[src/rtl/branch_resolve_queue.sv]
// branch_resolve_queue: in-order tracker of in-flight branch predictions.
// Fetch pushes {pc, predicted direction}; execute resolves the oldest entry
// in program order. Each resolve drives one predictor training pulse; a
// mispredict squashes every younger entry and blocks fetch for RECOVER_CYC
// cycles.
// Optional statistics counters are enabled with the macro BRQ_STATS_EN.
//
//   state   | meaning
//   RUN     | normal operation, pushes and resolves accepted
//   RECOVER | wrong-path flush in progress, pushes and resolves refused
module branch_resolve_queue #(
  parameter int DEPTH       = 8,
  parameter int PC_W        = 8,
  parameter int RECOVER_CYC = 2,
  parameter int CNT_W       = 16
) (
  input  logic                         clk,
  input  logic                         reset,
  input  logic                         push_valid,
  output logic                         push_ready,
  input  logic [PC_W-1:0]              push_pc,
  input  logic                         push_pred,
  input  logic                         res_valid,
  input  logic                         res_taken,
  output logic                         upd_valid,
  output logic [PC_W-1:0]              upd_pc,
  output logic                         upd_taken,
  output logic                         mispredict,
  output logic [PC_W-1:0]              mp_pc,
  output logic                         res_err,
  output logic [$clog2(DEPTH+1)-1:0]   occupancy
`ifdef BRQ_STATS_EN
  ,
  output logic [CNT_W-1:0]             stat_branches,
  output logic [CNT_W-1:0]             stat_mispred
`endif
);

  localparam int AW = $clog2(DEPTH);
  localparam int OW = $clog2(DEPTH+1);

  typedef enum logic {RUN, RECOVER} state_t;

  state_t          state, state_next;
  logic [AW-1:0]   rd_ptr, wr_ptr, rd_ptr_inc;
  logic [3:0]      rec_cnt;
  logic [PC_W:0]   mem [DEPTH];
  logic [PC_W:0]   head;
  logic [PC_W-1:0] head_pc;
  logic            head_pred;
  logic            push_fire, res_fire, res_bad, mp_fire;

  assign push_ready = (state == RUN) && (occupancy < OW'(DEPTH));
  assign push_fire  = push_valid && push_ready;
  assign res_fire   = res_valid && (state == RUN) && (occupancy != '0);
  assign res_bad    = res_valid && !res_fire;
  assign head       = mem[rd_ptr];
  assign head_pc    = head[PC_W:1];
  assign head_pred  = head[0];
  assign mp_fire    = res_fire && (head_pred != res_taken);
  assign rd_ptr_inc = rd_ptr + AW'(1);

  // FSM state register
  always_ff @(posedge clk or posedge reset) begin
    if (reset) state <= RUN;
    else       state <= state_next;
  end

  // FSM next state: leave RECOVER on the edge where the counter hits zero
  always_comb begin
    state_next = state;
    case (state)
      RUN:     if (mp_fire) state_next = RECOVER;
      RECOVER: if (rec_cnt <= 4'd1) state_next = RUN;
      default: state_next = RUN;
    endcase
  end

  // recovery down-counter, loaded on mispredict
  always_ff @(posedge clk or posedge reset) begin
    if (reset)                              rec_cnt <= '0;
    else if (mp_fire)                       rec_cnt <= 4'(RECOVER_CYC);
    else if (state == RECOVER && rec_cnt != '0) rec_cnt <= rec_cnt - 4'd1;
  end

  // entry storage; stale contents are harmless since pointers gate access
  always_ff @(posedge clk) begin
    if (push_fire && !mp_fire) mem[wr_ptr] <= {push_pc, push_pred};
  end

  // pointers and occupancy; a mispredict flushes everything younger than head
  always_ff @(posedge clk or posedge reset) begin
    if (reset) begin
      rd_ptr    <= '0;
      wr_ptr    <= '0;
      occupancy <= '0;
    end else if (mp_fire) begin
      rd_ptr    <= rd_ptr_inc;
      wr_ptr    <= rd_ptr_inc;
      occupancy <= '0;
    end else begin
      if (res_fire)  rd_ptr <= rd_ptr_inc;
      if (push_fire) wr_ptr <= wr_ptr + AW'(1);
      case ({push_fire, res_fire})
        2'b10:   occupancy <= occupancy + OW'(1);
        2'b01:   occupancy <= occupancy - OW'(1);
        default: occupancy <= occupancy;
      endcase
    end
  end

  // registered training / mispredict / error outputs, one cycle after resolve
  always_ff @(posedge clk or posedge reset) begin
    if (reset) begin
      upd_valid  <= 1'b0;
      upd_pc     <= '0;
      upd_taken  <= 1'b0;
      mispredict <= 1'b0;
      mp_pc      <= '0;
      res_err    <= 1'b0;
    end else begin
      upd_valid  <= res_fire;
      mispredict <= mp_fire;
      mp_pc      <= mp_fire ? head_pc : '0;
      res_err    <= res_bad;
      if (res_fire) begin
        upd_pc    <= head_pc;
        upd_taken <= res_taken;
      end
    end
  end

`ifdef BRQ_STATS_EN
  // saturating resolve / mispredict statistics
  always_ff @(posedge clk or posedge reset) begin
    if (reset) begin
      stat_branches <= '0;
      stat_mispred  <= '0;
    end else begin
      if (res_fire && stat_branches != '1) stat_branches <= stat_branches + CNT_W'(1);
      if (mp_fire && stat_mispred != '1)   stat_mispred  <= stat_mispred + CNT_W'(1);
    end
  end
`endif

endmodule
[config.mk]
export PLATFORM = asap7
export DESIGN_NAME = branch_resolve_queue
export DESIGN_NICKNAME = d
export VERILOG_FILES = /design/src/rtl/branch_resolve_queue.sv
export SDC_FILE = /design/constraint.sdc
export NUM_CORES = 1
export LEC_CHECK = 0
export BUFFER_PORTS_ARGS = -buffer_cell BUFx2_ASAP7_75t_R
export CORE_ASPECT_RATIO = 0.9
export CORE_MARGIN = 2
export CORE_UTILIZATION = 55
export CORNER = TC
export DETAILED_ROUTE_END_ITERATION = 6
export PLACE_DENSITY = 0.88
export SYNTH_ARGS = -nofsm -noshare
export SYNTH_HDL_FRONTEND = slang
export SYNTH_SLANG_ARGS = --single-unit
[constraint.sdc]
# times in ps, capacitances in fF
create_clock -name clk -period 340 [get_ports clk]
set_clock_uncertainty 15 [all_clocks]
set_input_delay 34 -clock clk [delete_from_list [all_inputs] [get_ports clk]]
set_output_delay 34 -clock clk [all_outputs]
set_load 3 [all_outputs]
# Yosys cells after proc, flatten, opt, wreduce, memory -nomap -nowiden
# Memory sizes are Yosys's and may differ from the RTL's.
# Cells that the tools add are included.
# classes
addsub,5
n_mul,0
div_mod_pow,0
order_cmp,2
eq_ne,3
n_shift,0
muxes,14
n_bitwise,1
n_reduce_logical,16
# ops
cell,n
2-to-1 mux 3 bit,4
2-to-1 mux 4 bit,3
logical AND 1 bit,8
2-to-1 mux 8 bit,1
case mux 4 bit (2 select lines),1
nonzero test 4 bit,2
subtractor 4 x 1 -> 4 bit (second input constant),2
adder 3 x 1 -> 3 bit (second input constant),2
nonzero test 2 bit,3
adder 4 x 1 -> 4 bit (second input constant),1
less-or-equal comparator 4 x 1 -> 1 bit (second input constant),1
less-than comparator 4 bit (second input constant),1
2-to-1 mux 1 bit,4
nonzero test 3 bit,1
equality test 2 x 1 -> 1 bit (second input constant),1
equality test 2 bit (second input constant),1
zero test 1 bit,2
case mux 1 bit (2 select lines),1
inequality test 1 bit,1
NOT 1 bit,1
# word_totals
regBits,35
latch_bits,0
ramBits,72
romBits,0
elab_cells,53
memories,1
# memory_table
memory,depth,word_bits,rd,rd_ports_with_merged_regs,write_ports,line_no,rtl
mem,8,9,1,0,1,47,logic [PC_W:0] mem [DEPTH];

# Depth between registers and ports, before layout
# Gate-level depths: netlist (run 1).
# depth
depth_word,8
ltp_mapped,12
ltp_nobuf,9

# Worst setup path after synthesis (run 1)
# OpenSTA, ideal clock, no wires.
# synth_path
path_kind,register to register
startpoint,register occupancy[1]
endpoint,register occupancy[2]
setup_ps,8.1
t_arrival_ps,352.7
t_required_ps,316.9
path_slack_ps,-35.8
stages_incl_launch_ff,12
cell_sequence,DFFASRHQNx1 -> AND4x1 -> OR3x1 -> BUFx6f -> INVx5 -> BUFx2 -> NAND2x1 -> FAx1 -> AND3x1 -> AO21x1 -> XNOR2x2 -> AND2x2
# synth_rtl
element,line_no,rtl
start: declaration,31,output logic [$clog2(DEPTH+1)-1:0] occupancy
start signal: assignment,105,2'b10: occupancy <= occupancy + OW'(1);
start signal: assignment,106,2'b01: occupancy <= occupancy - OW'(1);
start signal: assignment,107,default: occupancy <= occupancy;
nonzero test 4 bit (*),55,assign res_fire = res_valid && (state == RUN) && (occupancy != '0);
logical AND 1 bit (*),55,
net res_fire,51,"logic push_fire, res_fire, res_bad, mp_fire;"
equality test 2 x 1 -> 1 bit / equality test 2 bit (equally long branches),104,"case ({push_fire, res_fire})"
case mux 4 bit (2 select lines),104,
2-to-1 mux 4 bit,97,end else if (mp_fire) begin
# Mark *: on every way through the listed nets, which the timed path passes. The rest lies on a longest branch.
# A chain may end at the register's enable or synchronous reset.

# Final worst setup path (run 1)
# layout_path
startpoint,register rd_ptr[0]
endpoint,memory mem[6][6] (netlist name)
# layout_via
elab_chain_len,7
# layout_rtl
element,line_no,rtl
start: declaration,45,"logic [AW-1:0] rd_ptr, wr_ptr, rd_ptr_inc;"
start signal: assignment,98,rd_ptr <= rd_ptr_inc;
start signal: assignment,102,if (res_fire) rd_ptr <= rd_ptr_inc;
memory read (8 x 9 bit),--,
inequality test 1 bit,60,assign mp_fire = res_fire && (head_pred != res_taken);
logical AND 1 bit,60,
zero test 1 bit,88,"if (push_fire && !mp_fire) mem[wr_ptr] <= {push_pc, push_pred};"
logical AND 1 bit,88,
2-to-1 mux 1 bit,88,
2-to-1 mux 1 bit (implied by the code),88,
end: declaration,47,
# No other way between the ends.

==> impl_results.md, run 1 <==
- Post-route worst setup slack: -18.5 ps
- Floorplan core area: about 130 µm²
- Number of buffers added by the clock tree synthesis step: 9
- Vias per Instance: 6.94
- Vertical die dimension: ~15 µm
- Part of the cycle the worst path needs: 105%
- Clock tree from TritonCTS: done
- Final number of setup-violating endpoints: 82
- Worst IR Drop VDD: 7.78 mV
- Proportion of layout cells with a drive suffix above 1: 41.7%
- Number of warnings reported in the yosys synthesis log: 1
- Clk pwr share: between 10% and 20%
- Number of unique standard cell types used by synthesis: 31
- M4 GRT Util: 2.47%
- Global-route total usage across every layer: ~7.3%
- Initial cell density of the core: 56.8%
- Placed wire-length estimate: 978 µm
- Detail-routed net length per standard cell: 2.01 µm
- Setup Crit Path Kind: reg -> reg
- Clock latency of the later-clocked register in the worst-skew pair: 69 ps
- Pin slew with the least headroom to its limit: 164 ps
- Clock Tree Root: BUFx4_ASAP7_75t_R
- Number of violations reported at the end of detailed-routing iteration 0: between 100 and 150
- Maximum clock insertion buffer count: 2
- Total area of multi-input combinational cells: 34.8 µm²
- Worst rel slew slack: 48.7%
- Die ar.: 245 µm²
- Net Sw Power: between 0.0007 and 0.0008 W
- Pwr Density: 25300 mW/mm²
- Post-DP Area: 81.6 µm²
- Kind of end point of the critical path: register
- Post-layout utilization of the core: 67.5%
- Via count of the first global-routing pass: 4742
- R2r worst-path depth: 10
- DRT Wirelength: 1540 µm
- Fraction of registers with async set/reset: 32.7%
- Mapped Avg Cell Area: 0.135 µm²
- Detailed-router iteration count before antenna repair: 4
- Adder-Cell Fraction of Synth Area: less than 1%
- Violations in the final reports: negative setup slack
- Synthesized-area fraction occupied by and/or/nand/nor cells: 24.1%
- Max-slew violation count: 0
- Maximum operating frequency: 2.79 GHz
- Final hold violation count: 0
- Cell area after technology mapping: 74.8 µm²
- Worst Hold Margin: ~11 ps
- Total via count in the routed design: around 5.3k
- Clock input transition at the sequential cells of the worst setup and hold paths: 32 ps
- I/O Buffers: 38
- Fraction of power consumed by combinational cells: 49.1%
- Worst endpoint data arrival time: about 400 ps
- Main combinational cell family by area after synthesis: simple AND/OR/NAND/NOR gates
- Worst r2r src: rd_ptr[0]
- Part of the power in registers: 35.9%
- Run status: complete, but fails checks
- Worst-case setup slack after placement: -23.1 ps
- Worst setup SP type: register
- Chip Width: 16.3 µm
- Setup repair after global routing missed its margin: true
- Post-detailed-route DRC marker count: 0
- M3 capacity usage during global routing: 14.9%
- Worst R2R End: mem[6][6]
- Layout Area Growth over Synthesis: 18.9%
- Wire length of the first global-routing pass: 2340 µm
- Internal Dissipation: 0.00149 W
- Post-detailed-route count of antenna-violating nets: 0
- Clock period minus final worst setup slack: approximately 360 ps
- Final RePlAce weighted congestion: between 0.5 and 0.6
- Number of storage elements in the synthesis netlist: 107
- Critical path fanouts, max: 7
- # H-tree levels: 3
- Proportion of total power due to net switching: 34.1%
- Instance count of the mapped netlist: 555
- Worst setup path endpoint: mem[6][6]
- Ports: 39
- Number of nets at the end of the flow: around 690
- Diodes inserted: 0
- Sinks on Clock Net: 107
- XOR/XNOR Fraction of Synth Area: around 2.1%
- Type of the most critical hold path: in -> reg
- Number of filler instances in the final layout: 581
- Leakage power: 73.0 nW
- Max capacitance violation total: 0
- Layer carrying the most global-route usage: M2
- Flip-flop cell with the highest count after synthesis: DFFHQNx1_ASAP7_75t_R
- Post-synthesis compound-gate area fraction: 18.6%
- Pin count of the biggest net entering global routing: between 60 and 70
- Most common cell after layout, fill and taps aside: NAND2x1_ASAP7_75t_R
- Data required time of the critical path: 381 ps
- Post-synthesis sequential area ratio: 45.8%
- CP Launch Point: rd_ptr[0]
- M2 global-route usage: 16.7%
- Number of placement rows: 40
- Setup slack on the worst flop-to-flop path: -19 ps
- Area taken by flip-flops and latches: 34.3 µm²
- Sum of overflow across all layers after global routing: 0
- Design Area, Final: 89.0 µm²
- Leading cell types in the layout, fill and taps excluded: 96 x NAND2x1_ASAP7_75t_R, 79 x OA21x2_ASAP7_75t_R, 72 x DFFHQNx1_ASAP7_75t_R, 68 x BUFx2_ASAP7_75t_R, 67 x INVx1_ASAP7_75t_R
[sequential cells by signal, summed over array words and instances, names as in the netlist]
signal	cells
occupancy	4
mem	72
rd_ptr	3
res_err	1
rec_cnt	4
mispredict	1
mp_pc	8
upd_valid	1
upd_taken	1
wr_ptr	3
upd_pc	8
state	1
[logic make-up after synthesis]
logic type | Yosys count
fa+ha+maj | 1
simple gates | 197
xor+xnor | 10
flops | 107
other cells | 1
compound gates | 133
buf+inv | 106
[cells in the mapped netlist, drive strengths merged (10+ instances only)]
cell	number	area share [%]
AND2	18	2.1
AND3	14	1.6
AO21	18	2.1
BUF	35	4.8
DFFASRHQN	35	18
DFFHQN	72	28
INV	71	4.3
NAND2	103	12
NOR2	10	1.2
OA21	78	11
OA211	32	5.0
OR3	28	3.3
OR4	15	2.1
[per-layer routing]
layer	wire length [µm]	share of wire, %
M2	554	36
M3	777	51
M4	177	12
M5	28	1.8
M6	0	0
M7	0	0
[worst max-delay path, cell delays in order, from the launching register on]
cell and delay, ps:
DFFASRHQNx1_ASAP7_75t_R 71, BUFx6f_ASAP7_75t_R 28, NAND2x2_ASAP7_75t_R 10, OA21x2_ASAP7_75t_R 23, AO32x2_ASAP7_75t_R 37, NOR3x2_ASAP7_75t_R 25, BUFx6f_ASAP7_75t_R 25, OR3x1_ASAP7_75t_R 39
BUFx3_ASAP7_75t_R 31, NAND2x1_ASAP7_75t_R 15, OA21x2_ASAP7_75t_R 22
[worst min path at each step]
stage | startpoint | endpoint | slack (ps) | depth (start not counted)
after floorplan | res_valid | res_err | 22 | 1
after global placement | res_valid | res_err | 42 | 2
after detailed placement | res_valid | res_err | 42 | 2
after CTS | res_taken | upd_taken | 0.1 | 4
after global routing | push_pc[6] | mem[2][7] | 8 | 4
final | push_pc[6] | mem[2][7] | 11 | 4
[per-stage QoR]
stage | total power [W] | std cells | TNS, ps
2_1_floorplan | 0.00170 | 589 | -398
3_3_place_gp | 0.00184 | 708 | -201
3_5_place_dp | 0.00186 | 708 | -741
4_1_cts | 0.00223 | 756 | -616
5_1_grt | 0.00232 | 764 | -1310
6_report | 0.00226 | 764 | -1044
[area by class of cell]
| class | count | share of cell area, % |
|---|---|---|
| clock buffers | 16 | 3.85 |
| inverters | 71 | 3.62 |
| multi-input cells | 344 | 39.1 |
| flip-flops and latches | 107 | 38.5 |
| well taps | 80 | 2.62 |
| tie cells | 35 | 1.72 |
| repair buffers | 111 | 10.6 |
[power groups by stage]
stage | registers (W) | clock network [W] | logic (W)
after floorplan | 0.000816 | 0 | 0.000889
after global placement | 0.000820 | 0 | 0.00102
after detailed placement | 0.000824 | 0 | 0.00104
after CTS | 0.000808 | 0.000340 | 0.00108
after global routing | 0.000819 | 0.000350 | 0.00116
final | 0.000809 | 0.000338 | 0.00111
[what timing repair did]
item                                    CTS  global route
pin swaps                                15             7
hold buffers                             25             4
gates cloned                              3             2
gates resized for setup                   5            10
setup buffers                             4             2
hold endpoints to repair                100            15
endpoints found under the setup margin   90            91
Power figures use the tool's default switching activity.
==> run 2, diff against run 1 <==
--- a/config.mk
+++ b/config.mk
@@ -5,6 +5,7 @@
 export SDC_FILE = /design/constraint.sdc
 export NUM_CORES = 1
 export LEC_CHECK = 0
+export ABC_AREA = 1
 export BUFFER_PORTS_ARGS = -buffer_cell BUFx2_ASAP7_75t_R
 export CORE_ASPECT_RATIO = 0.9
 export CORE_MARGIN = 2
==> impl_results.md, run 2 <==
- Number of nets at the end of the flow: 809 (+17%)
- Routed length on M4: 236 µm (+33%)
- Global-route total usage across every layer: 8.07% (+0.77 points)
- Total design power: 0.00237 W (+5.2%)
- Chip Width: 17.0 µm (+4.1%)
- Sinks on Clock Net: 107 (unchanged)
- Worst-case setup slack after placement: -6.04 ps (+17.0 ps)
- I/O Buffers: 38 (unchanged)
- Proportion of layout cells with a drive suffix above 1: 27.2% (-15 points)
- Layout Area Growth over Synthesis: 16.0%
- Number of filler instances in the final layout: 704 (+21%)
- Fraction of registers with async set/reset: 32.7% (unchanged)
- Post-detailed-route DRC marker count: 0 (unchanged)
- Setup slack on the worst flop-to-flop path: -16 ps (+3 ps)
- Instance count of the mapped netlist: 666 (+20%)
- Max capacitance violation total: 0 (unchanged)
- Run status: complete, but fails checks
- Post-synthesis sequential area ratio: 41.1% (-4.6 points)
- Main combinational cell family by area after synthesis: simple AND/OR/NAND/NOR gates
- Wire length of the first global-routing pass: 2800 µm (+20%)
- Top cells by count, synth: 100 x NOR2x1_ASAP7_75t_R, 98 x INVx1_ASAP7_75t_R, 85 x AO21x1_ASAP7_75t_R, 72 x DFFHQNx1_ASAP7_75t_R, 62 x NAND2x1_ASAP7_75t_R
- Detailed-router iteration count before antenna repair: 4 (unchanged)
- Placed wire-length estimate: 1250 µm (+28%)
- Violations in the final reports: negative hold slack, negative setup slack
- Layer carrying the most global-route usage: M2
- Detail-routed net length per standard cell: 2.02 µm (+0.47%)
- Register with the most flip-flops: mem
- Number of placement rows: 42 (+5.0%)
- Worst rel slew slack: 60.9% (+12 points)
- Final hold violation count: 10 (+10)
- Vias per Instance: 6.85 (-1.2%)
- Number of violations reported at the end of detailed-routing iteration 0: 113 (+3.7%)
- Worst r2r src: rd_ptr[0]
- Flip-flop cell with the highest count after synthesis: DFFHQNx1_ASAP7_75t_R
- Largest register FFs: 72 (unchanged)
- Initial cell density of the core: 56.9% (+0.12 points)
- Portion of synthesized cell area occupied by the leading cell type: 25.2% (-2.8 points)
- Critical path fanouts, max: 7 (unchanged)
- Number of storage elements in the synthesis netlist: 107 (unchanged)
- Diodes inserted: 0 (unchanged)
- Number of warnings reported in the yosys synthesis log: 1 (unchanged)
- Die ar.: 266 µm² (+8.3%)
- Setup repair after global routing missed its margin: true
- CP Launch Point: rd_ptr[0]
- Post-route worst setup slack: -15.5 ps (+3.01 ps)
- Final RePlAce weighted congestion: 0.589 (+3.7%)
- Maximum clock insertion buffer count: 2 (unchanged)
- Number of unique standard cell types used by synthesis: 30 (-3.2%)
- Via count of the first global-routing pass: 5733 (+21%)
- Worst IR Drop VDD: 6.83 mV (-12%)
- Kind of end point of the critical path: register
- Final number of setup-violating endpoints: 66 (-20%)
- Type of the most critical hold path: in -> async
- Pin slew with the least headroom to its limit: 125 ps (-39.2 ps)
- Floorplan core area: 146 µm² (+11%)
- Top post-synthesis cells by area: DFFHQNx1_ASAP7_75t_R 25%, DFFASRHQNx1_ASAP7_75t_R 16%, NOR2x1_ASAP7_75t_R 11%, AO21x1_ASAP7_75t_R 8.9%, NAND2x1_ASAP7_75t_R 6.5%
- Cell type with the largest total area after synthesis: DFFHQNx1_ASAP7_75t_R
- Synthesized-area fraction occupied by and/or/nand/nor cells: 25.4% (+1.3 points)
- R2r worst-path depth: 12 (+2)
- Max-slew violation count: 0 (unchanged)
- Ports: 39 (unchanged)
- Pin count of the biggest net entering global routing: 36 (-46%)
- Total via count in the routed design: 6049 (+14%)
- Mapped Avg Cell Area: 0.125 µm² (-7.3%)
- Part of the cycle the worst path needs: 105% (-0.88 points)
- Ordered list of cells on the worst path: BUFx6f -> NAND2x1 -> AOI21x1 -> OAI21x1 -> AOI21x1 -> NOR2x1 -> AOI21x1 -> BUFx6f -> NAND3x2 -> BUFx6f -> NOR2x1 -> NOR2x1
- Vertical die dimension: 15.7 µm (+4.0%)
- Biggest regs: mem x72, mp_pc x8, upd_pc x8
- Number of buffers added by the clock tree synthesis step: 9 (unchanged)
- M4 GRT Util: 2.25% (-0.22 points)
- Pwr Density: 24600 mW/mm² (-3.1%)
- DRT Wirelength: 1790 µm (+16%)
- Clock tree from TritonCTS: done
- Post-detailed-route count of antenna-violating nets: 0 (unchanged)
- Worst Hold Margin: -1.05 ps (-11.5 ps)
- XOR/XNOR Fraction of Synth Area: 1.16% (-0.99 points)
- Most frequent cell after synthesis: NOR2x1_ASAP7_75t_R
- Leading cell types in the layout, fill and taps excluded: 96 x INVx1_ASAP7_75t_R, 93 x NOR2x1_ASAP7_75t_R, 85 x AO21x1_ASAP7_75t_R, 72 x DFFHQNx1_ASAP7_75t_R, 65 x BUFx2_ASAP7_75t_R
- M2 global-route usage: 18.3% (+1.6 points)
- Adder-Cell Fraction of Synth Area: 0.245% (-0.028 points)
- # H-tree levels: 3 (unchanged)
- Slowest cell delay on critical path: 71 ps (about the same)
- Post-synthesis compound-gate area fraction: 22.1% (+3.5 points)
- Wire length the detailed router placed on M2: 614 µm (+11%)
- Data required time of the critical path: 380 ps (about the same)
- Most common cell after layout, fill and taps aside: INVx1_ASAP7_75t_R
- Setup Crit Path Kind: reg -> reg
- Worst R2R End: mem[2][4]
- Clock period minus final worst setup slack: 356 ps (-3.01 ps)
- Clock input transition at the sequential cells of the worst setup and hold paths: 34 ps (+2 ps)
- Worst setup path endpoint: mem[2][4]
- Worst setup SP type: register
- Cell area after technology mapping: 83.3 µm² (+11%)
- M3 capacity usage during global routing: 16.8% (+2.0 points)
- Critical-path top delay cell: DFFASRHQNx1_ASAP7_75t_R
- Sum of overflow across all layers after global routing: 0 (unchanged)
- Detail Route M3 WL: 897 µm (+15%)
- Worst endpoint data arrival time: 396 ps (-4 ps)
- Clock latency of the later-clocked register in the worst-skew pair: 69 ps (about the same)
- Maximum operating frequency: 2.81 GHz (+0.85%)
- Clock Tree Root: BUFx4_ASAP7_75t_R
- Leakage power: 72.8 nW (-0.23%)
==> run 2: report_power, final <==
group	total [W]	switching (W)	internal, W
registers	0.000804	0.000122	0.000681
logic	0.00136	0.000742	0.000615
clock network	0.000211	0.000123	0.0000882
total	0.00237	0.000988	0.00138
==> run 2: routing by layer <==
layer / part of all wire, % / vias to the layer above
M1: - / 2325
M2: 34 / 3278
M3: 50 / 399
M4: 13 / 45
M5: 2.1 / 2
M6: 0 / 0
M7: 0 / -
==> run 2: worst min-delay path by stage <==
| stage | start | end | slack, ps |
|---|---|---|---|
| global placement | res_valid | res_err | 45 |
| global route | push_pc[5] | mem[2][6] | 0.2 |
| detailed placement | res_valid | res_err | 45 |
| CTS | push_pc[7] | mem[2][8] | 0.2 |
| floorplan | res_valid | res_err | 26 |
| finish | reset | occupancy[0] | -1 |
==> run 2: cell type report <==
cell class                      instances  area [µm²]  share of cell area [%]
Multi-Input combinational cell        417        41.3                    42.8
Sequential cell                       107        34.3                    35.5
Timing Repair Buffer                  124        10.8                    11.2
Inverter                              100        4.48                    4.63
Tap cell                               84        2.45                    2.54
Clock buffer                           13        1.56                    1.62
Tie cell                               35        1.53                    1.59
Clock inverter                          3       0.233                   0.242
==> run 2: kinds of logic (layout without fill, tap and decap cells) <==
| group | Yosys count | in the layout |
|---|---|---|
| and+or+nand+nor | 230 | 230 |
| DFF | 107 | 107 |
| buffers and inverters | 141 | 240 |
| AOI/OAI and AO/OA | 180 | 180 |
| adders and majority gates | 1 | 1 |
| other | 1 | 35 |
| xor gates and xnor gates | 6 | 6 |
==> run 2: stage by stage <==
step / TNS, ps / instances / util, % / cell area, µm²
4_1_cts: -99.7 / 875 / 65.1 / 95.3
3_3_place_gp: 0 / 826 / 62.0 / 90.8
6_report: -540 / 883 / 66.0 / 96.6
2_1_floorplan: -19.1 / 700 / - / 84.9
3_5_place_dp: -168 / 826 / 62.0 / 90.8
5_1_grt: -1277 / 883 / 66.0 / 96.6
==> run 2: critical path, delay by kind of cell, from the launching register on <==
kind / cells / cell delay, ps
flip-flops: 1 / 71
buffers and inverters: 3 / 84
AND/OR/NAND/NOR: 5 / 85
AO/OA/AOI/OAI: 4 / 81
==> run 2: timing repair <==
| item | 4_1_cts | 5_1_grt |
|---|---|---|
| gates resized for setup | 5 | 15 |
| endpoints found under the hold margin | 83 | 1 |
| cloned | 2 | 3 |
| pin swaps | 1 | 12 |
| setup buffers | 5 | 4 |
| setup endpoints to repair | 52 | 89 |
| hold buffers | 26 | 1 |
==> run 3, diff against run 2 <==
--- a/config.mk
+++ b/config.mk
@@ -9,10 +9,9 @@
 export BUFFER_PORTS_ARGS = -buffer_cell BUFx2_ASAP7_75t_R
 export CORE_ASPECT_RATIO = 0.9
 export CORE_MARGIN = 2
-export CORE_UTILIZATION = 55
+export CORE_UTILIZATION = 30
 export CORNER = TC
 export DETAILED_ROUTE_END_ITERATION = 6
-export PLACE_DENSITY = 0.88
 export SYNTH_ARGS = -nofsm -noshare
 export SYNTH_HDL_FRONTEND = slang
 export SYNTH_SLANG_ARGS = --single-unit
==> impl_results.md, run 3 (synthesis gave the netlist of run 2 again) <==
- Routed length on M4: 137 µm (-42%)
- Number of buffers added by the clock tree synthesis step: 9 (unchanged)
- Initial cell density of the core: 30.9% (-26 points)
- Ports: 39 (unchanged)
- Post-detailed-route count of antenna-violating nets: 0 (unchanged)
- Clock input transition at the sequential cells of the worst setup and hold paths: 33 ps (about the same)
- Proportion of layout cells with a drive suffix above 1: 28.2% (+1.1 points)
- Worst endpoint data arrival time: 393 ps (-2 ps)
- Post-placement cell count: 856 (+3.6%)
- Die ar.: 427 µm² (+61%)
- Sum of overflow across all layers after global routing: 0 (unchanged)
- Wire length of the first global-routing pass: 2850 µm (+1.6%)
- Cells on Worst Hold Path: 5
- Worst-case setup slack after placement: -6.99 ps (-0.952 ps)
- Violations in the final reports: negative setup slack
- Final hold violation count: 0 (-10)
- Slowest cell delay on critical path: 75 ps (+4 ps)
- Detail-routed net length per standard cell: 2.07 µm (+2.2%)
- Pwr Density: 24800 mW/mm² (+1.0%)
- Setup Crit Path Kind: reg -> reg
- # H-tree levels: 3 (unchanged)
- Max-slew violation count: 0 (unchanged)
- Data required time of the critical path: 383 ps (+3 ps)
- Maximum operating frequency: 2.85 GHz (+1.4%)
- Kind of end point of the critical path: register
- Post-route setup TNS: -422 ps (+118 ps)
- Run status: complete, but fails checks
- I/O Buffers: 38 (unchanged)
- Max capacitance violation total: 0 (unchanged)
- Number of filler instances in the final layout: 1310 (+86%)
- DRT Wirelength: 1880 µm (+5.1%)
- Worst setup SP type: register
- Number of violations reported at the end of detailed-routing iteration 0: 91 (-19%)
- CP most frequent cell: NOR2x2_ASAP7_75t_R
- Clock Tree Root: BUFx4_ASAP7_75t_R
- Post-Layout Cell Count: 908 (+2.8%)
- Number of placement rows: 57 (+36%)
- Clock period minus final worst setup slack: 350 ps (-5.07 ps)
- Diodes inserted: 0 (unchanged)
- Ordered list of cells on the worst path: BUFx6f -> INVx5 -> NOR2x1 -> OAI21x1 -> AOI21x1 -> OAI21x1 -> NAND2x2 -> BUFx6f -> NOR2x2 -> NOR2x2 -> BUFx12f -> NOR2x2 -> AO21x1
- Total via count in the routed design: 5749 (-5.0%)
- CP Launch Point: rd_ptr[0]
- Layout Area Growth over Synthesis: 19.8%
- HP Start: push_pc[4]
- Largest register FFs: 72 (unchanged)
- Worst R2R End: mem[0][4]
- Via count of the first global-routing pass: 5187 (-9.5%)
- Vias per Instance: 6.33 (-7.6%)
- Number of nets at the end of the flow: 804 (-0.62%)
- Type of the most critical hold path: in -> reg
- Maximum clock insertion buffer count: 2 (unchanged)
- Register with the most flip-flops: mem
- Final number of setup-violating endpoints: 70 (+6.1%)
- Post-detailed-route DRC marker count: 0 (unchanged)
- Setup repair after global routing missed its margin: true
- Final RePlAce weighted congestion: 0.555 (-5.8%)
- R2r worst-path depth: 13 (+1)
- Leading cell types in the layout, fill and taps excluded: 93 x INVx1_ASAP7_75t_R, 86 x NOR2x1_ASAP7_75t_R, 85 x AO21x1_ASAP7_75t_R, 72 x DFFHQNx1_ASAP7_75t_R, 64 x BUFx2_ASAP7_75t_R
- Most common cell after layout, fill and taps aside: INVx1_ASAP7_75t_R
- Total design power: 0.00247 W (+4.3%)
- Worst rel slew slack: 64.7% (+3.8 points)
- Pin slew with the least headroom to its limit: 113 ps (-12.1 ps)
- Pin count of the biggest net entering global routing: 36 (unchanged)
- Placed wire-length estimate: 1290 µm (+2.6%)
- Worst IR Drop VDD: 5.12 mV (-25%)
- Capture endpoint of the worst hold path: mem[5][5]
- Wire length the detailed router placed on M2: 868 µm (+41%)
- Clock tree from TritonCTS: done
- Post-route worst setup slack: -10.5 ps (+5.07 ps)
- Chip Width: 21.6 µm (+27%)
- Floorplan core area: 269 µm² (+84%)
- Global-route total usage across every layer: 5.29% (-2.8 points)
- Worst r2r src: rd_ptr[0]
- Setup slack on the worst flop-to-flop path: -10 ps (+5 ps)
- Part of the cycle the worst path needs: 103% (-1.5 points)
- Sinks on Clock Net: 107 (unchanged)
- Biggest regs: mem x72, mp_pc x8, upd_pc x8
- Critical path fanouts, max: 6 (-1)
- Clock latency of the later-clocked register in the worst-skew pair: 70 ps (about the same)
- Vertical die dimension: 19.8 µm (+26%)
- Detail Route M3 WL: 849 µm (-5.4%)
- Leakage power: 76.2 nW (+4.7%)
- Detailed-router iteration count before antenna repair: 4 (unchanged)
- Critical-path top delay cell: DFFASRHQNx1_ASAP7_75t_R
run 3: cell count changes in the layout (fill, tap and decap cells not counted), moves of 2 or more:
| cell | delta |
|---|---|
| BUFx3_ASAP7_75t_R | -10 |
| NAND3x2_ASAP7_75t_R | +2 |
| BUFx4f_ASAP7_75t_R | +2 |
| NOR2x2_ASAP7_75t_R | +7 |
| BUFx12f_ASAP7_75t_R | +3 |
| INVx2_ASAP7_75t_R | +2 |
| INVx1_ASAP7_75t_R | -3 |
| NOR2x1_ASAP7_75t_R | -7 |
| BUFx24_ASAP7_75t_R | +3 |
run 3: through the flow:
step           hold WS (ps)  area [µm²]  util [%]
5_1_grt                2.94        99.7      37.0
3_3_place_gp           45.4        91.8      34.1
3_5_place_dp           45.3        91.8      34.1
2_1_floorplan          25.8        84.9         -
6_report               2.80        99.7      37.0
4_1_cts                1.64        97.9      36.4
run 3: worst max path at each step:
stage                end  slack [ps]  depth (start not counted)
2_1_floorplan  mem[2][0]        -0.6                         11
3_3_place_gp   mem[6][1]          -4                         11
3_5_place_dp   mem[6][5]          -7                         11
4_1_cts        mem[6][6]          -5                         12
5_1_grt        mem[0][1]         -22                         13
6_report       mem[0][4]         -10                         13
run 3: layer usage:
layer  vias to the layer above  track usage, %  part of all wire [%]
M5                           2           0.834                   1.1
M4                          20            1.38                   7.3
M7                           -               0                     0
M6                           2               0                     0
M1                        2314               -                     -
M3                         243            9.84                    45
M2                        3168            13.7                    46
run 3: what timing repair did:
item,CTS,global route
pin swaps,8,10
endpoints found under the setup margin,59,76
hold buffers,25,0
endpoints found under the hold margin,94,0
resized for setup,12,29
gates cloned,4,4
setup buffers,1,3
run 3: critical path: cells and delay by family, from the launching register on:
kind,cells,cell delay [ps]
AOI/OAI and AO/OA,4,74
buffers and inverters,4,90
DFF,1,75
and+or+nand+nor,5,74
run 3: cell type report:
class                   count  area [µm²]  share of cell area [%]
clock buffers              15        2.62                    2.63
well taps                 114        3.32                    3.33
clock inverters             1       0.350                   0.351
inverters                 100        4.52                    4.53
flip-flops and latches    107        34.3                    34.4
tie cells                  35        1.53                    1.54
repair buffers            118        10.9                    11.0
multi-input cells         418        42.2                    42.3
run 3: where the power goes:
part,switching [W],internal (W)
clock network,0.000130,0.000159
registers,0.000123,0.000681
logic,0.000751,0.000629
total,0.00100,0.00147
